$ cat src/rtl/id_regfile_scoreboard.sv
// Decode-stage register file with write-through bypass and a per-register load-use scoreboard.
// Optional RF_DEBUG_PORT_EN adds a non-bypassed debug read port and the busy vector.
module id_regfile_scoreboard #(
  parameter int unsigned N_BITS     = 32,
  parameter int unsigned N_REG_BITS = 5,
  parameter int unsigned N_RD_PORTS = 2,
  parameter int unsigned LOAD_LAT   = 2
) (
  input  logic                             i_clk,
  input  logic                             i_reset,
  input  logic                             i_regWrite,
  input  logic [N_REG_BITS-1:0]            i_dato_a_escribir_addr,
  input  logic [N_BITS-1:0]                i_WB_data_to_w,
  input  logic [N_RD_PORTS*N_REG_BITS-1:0] i_rd_addr,
  output logic [N_RD_PORTS*N_BITS-1:0]     o_dato_leido,
  input  logic                             i_issue_valid,
  input  logic                             i_issue_is_load,
  input  logic [N_REG_BITS-1:0]            i_issue_rd,
  input  logic                             i_flush,
`ifdef RF_DEBUG_PORT_EN
  input  logic [N_REG_BITS-1:0]            i_dbg_addr,
  output logic [N_BITS-1:0]                o_dbg_data,
  output logic [2**N_REG_BITS-1:0]         o_busy_vec,
`endif
  output logic                             o_stall
);

  localparam int unsigned NumRegs = 2**N_REG_BITS;
  localparam int unsigned CntW    = $clog2(LOAD_LAT + 1);

  logic [N_BITS-1:0] regs_q [NumRegs];
  logic [CntW-1:0]   cnt_q  [NumRegs];
  logic [NumRegs-1:0] busy;
  logic               wr_en;
  logic               hazard;
  logic               accept;
  logic               load_set;

  assign wr_en = i_regWrite && (i_dato_a_escribir_addr != '0);

  always_comb begin
    for (int r = 0; r < NumRegs; r++) begin
      busy[r] = (cnt_q[r] != '0);
    end
  end

  always_comb begin
    hazard = 1'b0;
    for (int k = 0; k < N_RD_PORTS; k++) begin
      hazard = hazard | busy[i_rd_addr[k*N_REG_BITS +: N_REG_BITS]];
    end
  end

  assign o_stall  = i_issue_valid && !i_flush && hazard;
  assign accept   = i_issue_valid && !i_flush && !hazard;
  assign load_set = accept && i_issue_is_load && (i_issue_rd != '0);

  always_ff @(posedge i_clk) begin
    if (i_reset) begin
      for (int r = 0; r < NumRegs; r++) begin
        regs_q[r] <= '0;
        cnt_q[r]  <= '0;
      end
    end else begin
      if (wr_en) begin
        regs_q[i_dato_a_escribir_addr] <= i_WB_data_to_w;
      end
      // Load accept outranks a same-cycle write-back clear, which outranks decrement.
      for (int r = 0; r < NumRegs; r++) begin
        if (load_set && (i_issue_rd == N_REG_BITS'(r))) begin
          cnt_q[r] <= CntW'(LOAD_LAT);
        end else if (i_regWrite && (i_dato_a_escribir_addr == N_REG_BITS'(r))) begin
          cnt_q[r] <= '0;
        end else if (cnt_q[r] != '0) begin
          cnt_q[r] <= cnt_q[r] - 1'b1;
        end
      end
    end
  end

  for (genvar k = 0; k < N_RD_PORTS; k++) begin : g_rd
    logic [N_REG_BITS-1:0] addr;
    logic [N_BITS-1:0]     data;

    assign addr = i_rd_addr[k*N_REG_BITS +: N_REG_BITS];

    always_comb begin
      if (addr == '0) begin
        data = '0;
      end else if (wr_en && (addr == i_dato_a_escribir_addr)) begin
        data = i_WB_data_to_w;
      end else begin
        data = regs_q[addr];
      end
    end

    assign o_dato_leido[k*N_BITS +: N_BITS] = data;
  end

`ifdef RF_DEBUG_PORT_EN
  assign o_dbg_data = (i_dbg_addr == '0) ? '0 : regs_q[i_dbg_addr];
  assign o_busy_vec = busy;
`endif

endmodule

$ cat config.mk
export PLATFORM = ihp-sg13g2
export DESIGN_NAME = id_regfile_scoreboard
export DESIGN_NICKNAME = d
export VERILOG_FILES = /design/src/rtl/id_regfile_scoreboard.sv
export SDC_FILE = /design/constraint.sdc
export NUM_CORES = 2
export LEC_CHECK = 0
export BUFFER_PORTS_ARGS = -buffer_cell sg13g2_buf_4
export CAP_MARGIN = 20
export CORE_MARGIN = 35
export CORE_UTILIZATION = 60
export CTS_CLUSTER_SIZE = 5
export DETAILED_ROUTE_END_ITERATION = 7
export PLACE_DENSITY = 0.8
export SYNTH_ARGS = -nofsm -noshare
export SYNTH_HDL_FRONTEND = slang
export SYNTH_SLANG_ARGS = --single-unit
$ cat constraint.sdc
create_clock -name i_clk -period 4.15 [get_ports i_clk]
set_input_delay 0.6225 -clock i_clk [delete_from_list [all_inputs] [get_ports i_clk]]
set_output_delay 0.6225 -clock i_clk [all_outputs]
set_load 0.01 [all_outputs]
==> results.cfg <==
[synthesis]
ys_ff_latch = 1056
ys.flop_type = dfrbpq_1
synthesis.instances = 6035
yosysUniqueCellTypes = 36
ys_warn_count = 1
synth-seq-area-share_pct = 46.9
netlist_area_um2 = 110000
syn_area_per_cell_um2 = 18.3

[clock_tree]
root_buffer = buf_16
path_clk_slew_ps = 20
cts_resized = 0
clockBufferDepth = 4
cts_tree = built
post-cts-setup-buffers = 0
cts_buffers = 261
cts.sinks = 1056
clk_latency_ps = 430
holdBufCountCts = 0
htree_num_levels = 5

[critical_path]
crit_top_cell = buf_1
r2r_cells = 9
critPathSlowestCell = buf_1
start_kind = input port
reg2reg_slack_ps = 2080
cp.depth = 12
path_buf_inv = 7
max_stage_delay_ps = 310
path_max_fanout = 8
crit_family = buffers and inverters
worstSetupEndpointType = primary output
cp.required_ps = 3530
worstSetupPathType = in -> out
cp_cell_sequence = buf_4 -> buf_1 -> buf_2 -> buf_1 -> buf_1 -> buf_1 -> mux4_1 -> mux4_1 -> nand2b_1 -> o21ai_1 -> o21ai_1 -> buf_4
worst_ep_arrival_time_ps = 3040

[route]
drt_pre_antenna_iters = 5
ant_nets = 0
drt-total-wl_mm = 324
routed_via_density = 7.33
wl_metal2_mm = 134
metal3_length_mm = 146
post_drt_wl_per_cell_um = 42.3
drtIter0Drc = 6144
vias = 56200
route.detailed.drc = 0
wl_metal4_mm = 40.2

[global_routing]
grt_max_degree = 17
grt_use_total_pct = 16.2
grt_first_pass_wirelength_mm = 458
grt_overflow = 0
grt_pass1_vias = 53000
grt_antenna_before_repair = 1

[place]
dp_hpwl_mm = 235
postPlaceCellArea_um2 = 119000
port_buffers = 122
gp_congestion = 0.557
place_ws_ps = 613

[sta]
setup_slack_ps = 490
max_freq_mhz = 273
finClkSkew_ps = 5.99
period_share_pct = 88.2
rsz0062_at_grt = false
setup_tns_ps = 0
slew_headroom_pct = 44.5
slew_violations = 0
worstMarginPinSlew_ps = 1390
fin_crit_ps = 3660
drv_fanout = 1
hold_violations = 0
finalSetupViolCount = 0

[cells_and_area]
stdcell_area_um2 = 132000
drive_gt1_share_pct = 6.48
multiInputGateArea_um2 = 47800
nets = 7705
mostFrequentLayoutCells = dfrbpq_1, tiehi, nand2_1
regArea_um2 = 51700
fin_util_pct = 72.6
fill_cells = 7200
syn_to_final_growth_pct = 19.3

[floorplan]
ioPinCount = 123
die_h_um = 499
num_rows = 112
floorplan.initialDensity_pct = 60.8
die_area_um2 = 249000
nWellTaps = 0
die_w_um = 499
coreArea_um2 = 181000

[status]
status = finished, violations left
violations = max-fanout violations

[worst_hold_path]
holdPathStages = 1
hold_class = reg -> reg

[run]
maxCapViolCount = 0

[power_and_ir_drop]
peakVddDrop_v = 0.00596
p_leak_nw = 4100
power_density_nw_per_um2 = 223
==> path summary, 6_finish.rpt <==
path	start	endpoint
setup / recovery	i_rd_addr[0]	o_dato_leido[4]
hold / removal	cnt_q[0][0]	cnt_q[0][0]
setup reg to reg	cnt_q[1][31]	cnt_q[1][21]
hold reg to reg	cnt_q[0][0]	cnt_q[0][0]
==> Yosys cell counts (34+ instances only) <==
library cell / count / area [um^2]
nor2_1: 153 / 1110
inv_1: 628 / 3420
a21o_1: 40 / 508
mux4_1: 440 / 16800
and2_1: 38 / 345
mux2_1: 227 / 4120
a21oi_1: 368 / 3340
nor2b_1: 38 / 345
nand2b_1: 88 / 798
buf_4: 129 / 1870
buf_8: 34 / 802
nand3_1: 76 / 689
a221oi_1: 53 / 769
a22oi_1: 650 / 7050
o21ai_1: 359 / 3260
buf_2: 275 / 2490
buf_1: 271 / 1970
nand2_1: 957 / 6950
dfrbpq_1: 1056 / 51700
==> cell families (layout without fill, tap and decap cells) <==
logic type                after synthesis  after routing  synth area share (%)
and+or+nand+nor                      1490           1490                  10.8
other                                   1           1057               0.00659
buffers and inverters                1341           1910                  9.68
muxes                                 667            667                  19.0
xor gates and xnor gates               10             10                 0.132
DFF                                  1056           1056                  46.9
AOI/OAI and AO/OA                    1470           1470                  13.5
==> layer usage <==
| layer | vias to the layer above | global-route usage (%) | part of all wire (%) |
|---|---|---|---|
| Metal1 | 24800 | - | - |
| Metal2 | 26300 | 35.8 | 41 |
| Metal3 | 4797 | 26.6 | 45 |
| Metal4 | 312 | 2.73 | 12 |
| Metal5 | - | 0.570 | 1.3 |
==> report_power, final <==
group          switching, mW  internal (mW)
clock network           3.95           9.55
logic                   1.07          0.763
registers             0.0396           13.9
total                   5.07           24.2
==> stage by stage <==
step	cells	power [mW]	hold WS, ps
5_1_grt	7660	29.6	279
2_1_floorplan	7090	15.3	235
3_3_place_gp	7384	15.7	247
3_5_place_dp	7384	15.8	254
4_1_cts	7659	29.1	261
6_report	7660	29.3	260
==> state kept, by name (all words and copies together) (netlist names) <==
register  flops
regs_q      992
cnt_q        64
==> final cells by class <==
class / count / share of cell area (%)
inverter: 630 / 2.61
clock inverter: 1 / 0.00414
sequential: 1056 / 39.3
multi-input combinational: 3637 / 36.4
antenna: 1 / 0.00414
timing repair buffer: 1005 / 6.43
tie: 1056 / 5.83
clock buffer: 274 / 9.43
Power figures use the tool's default switching activity.
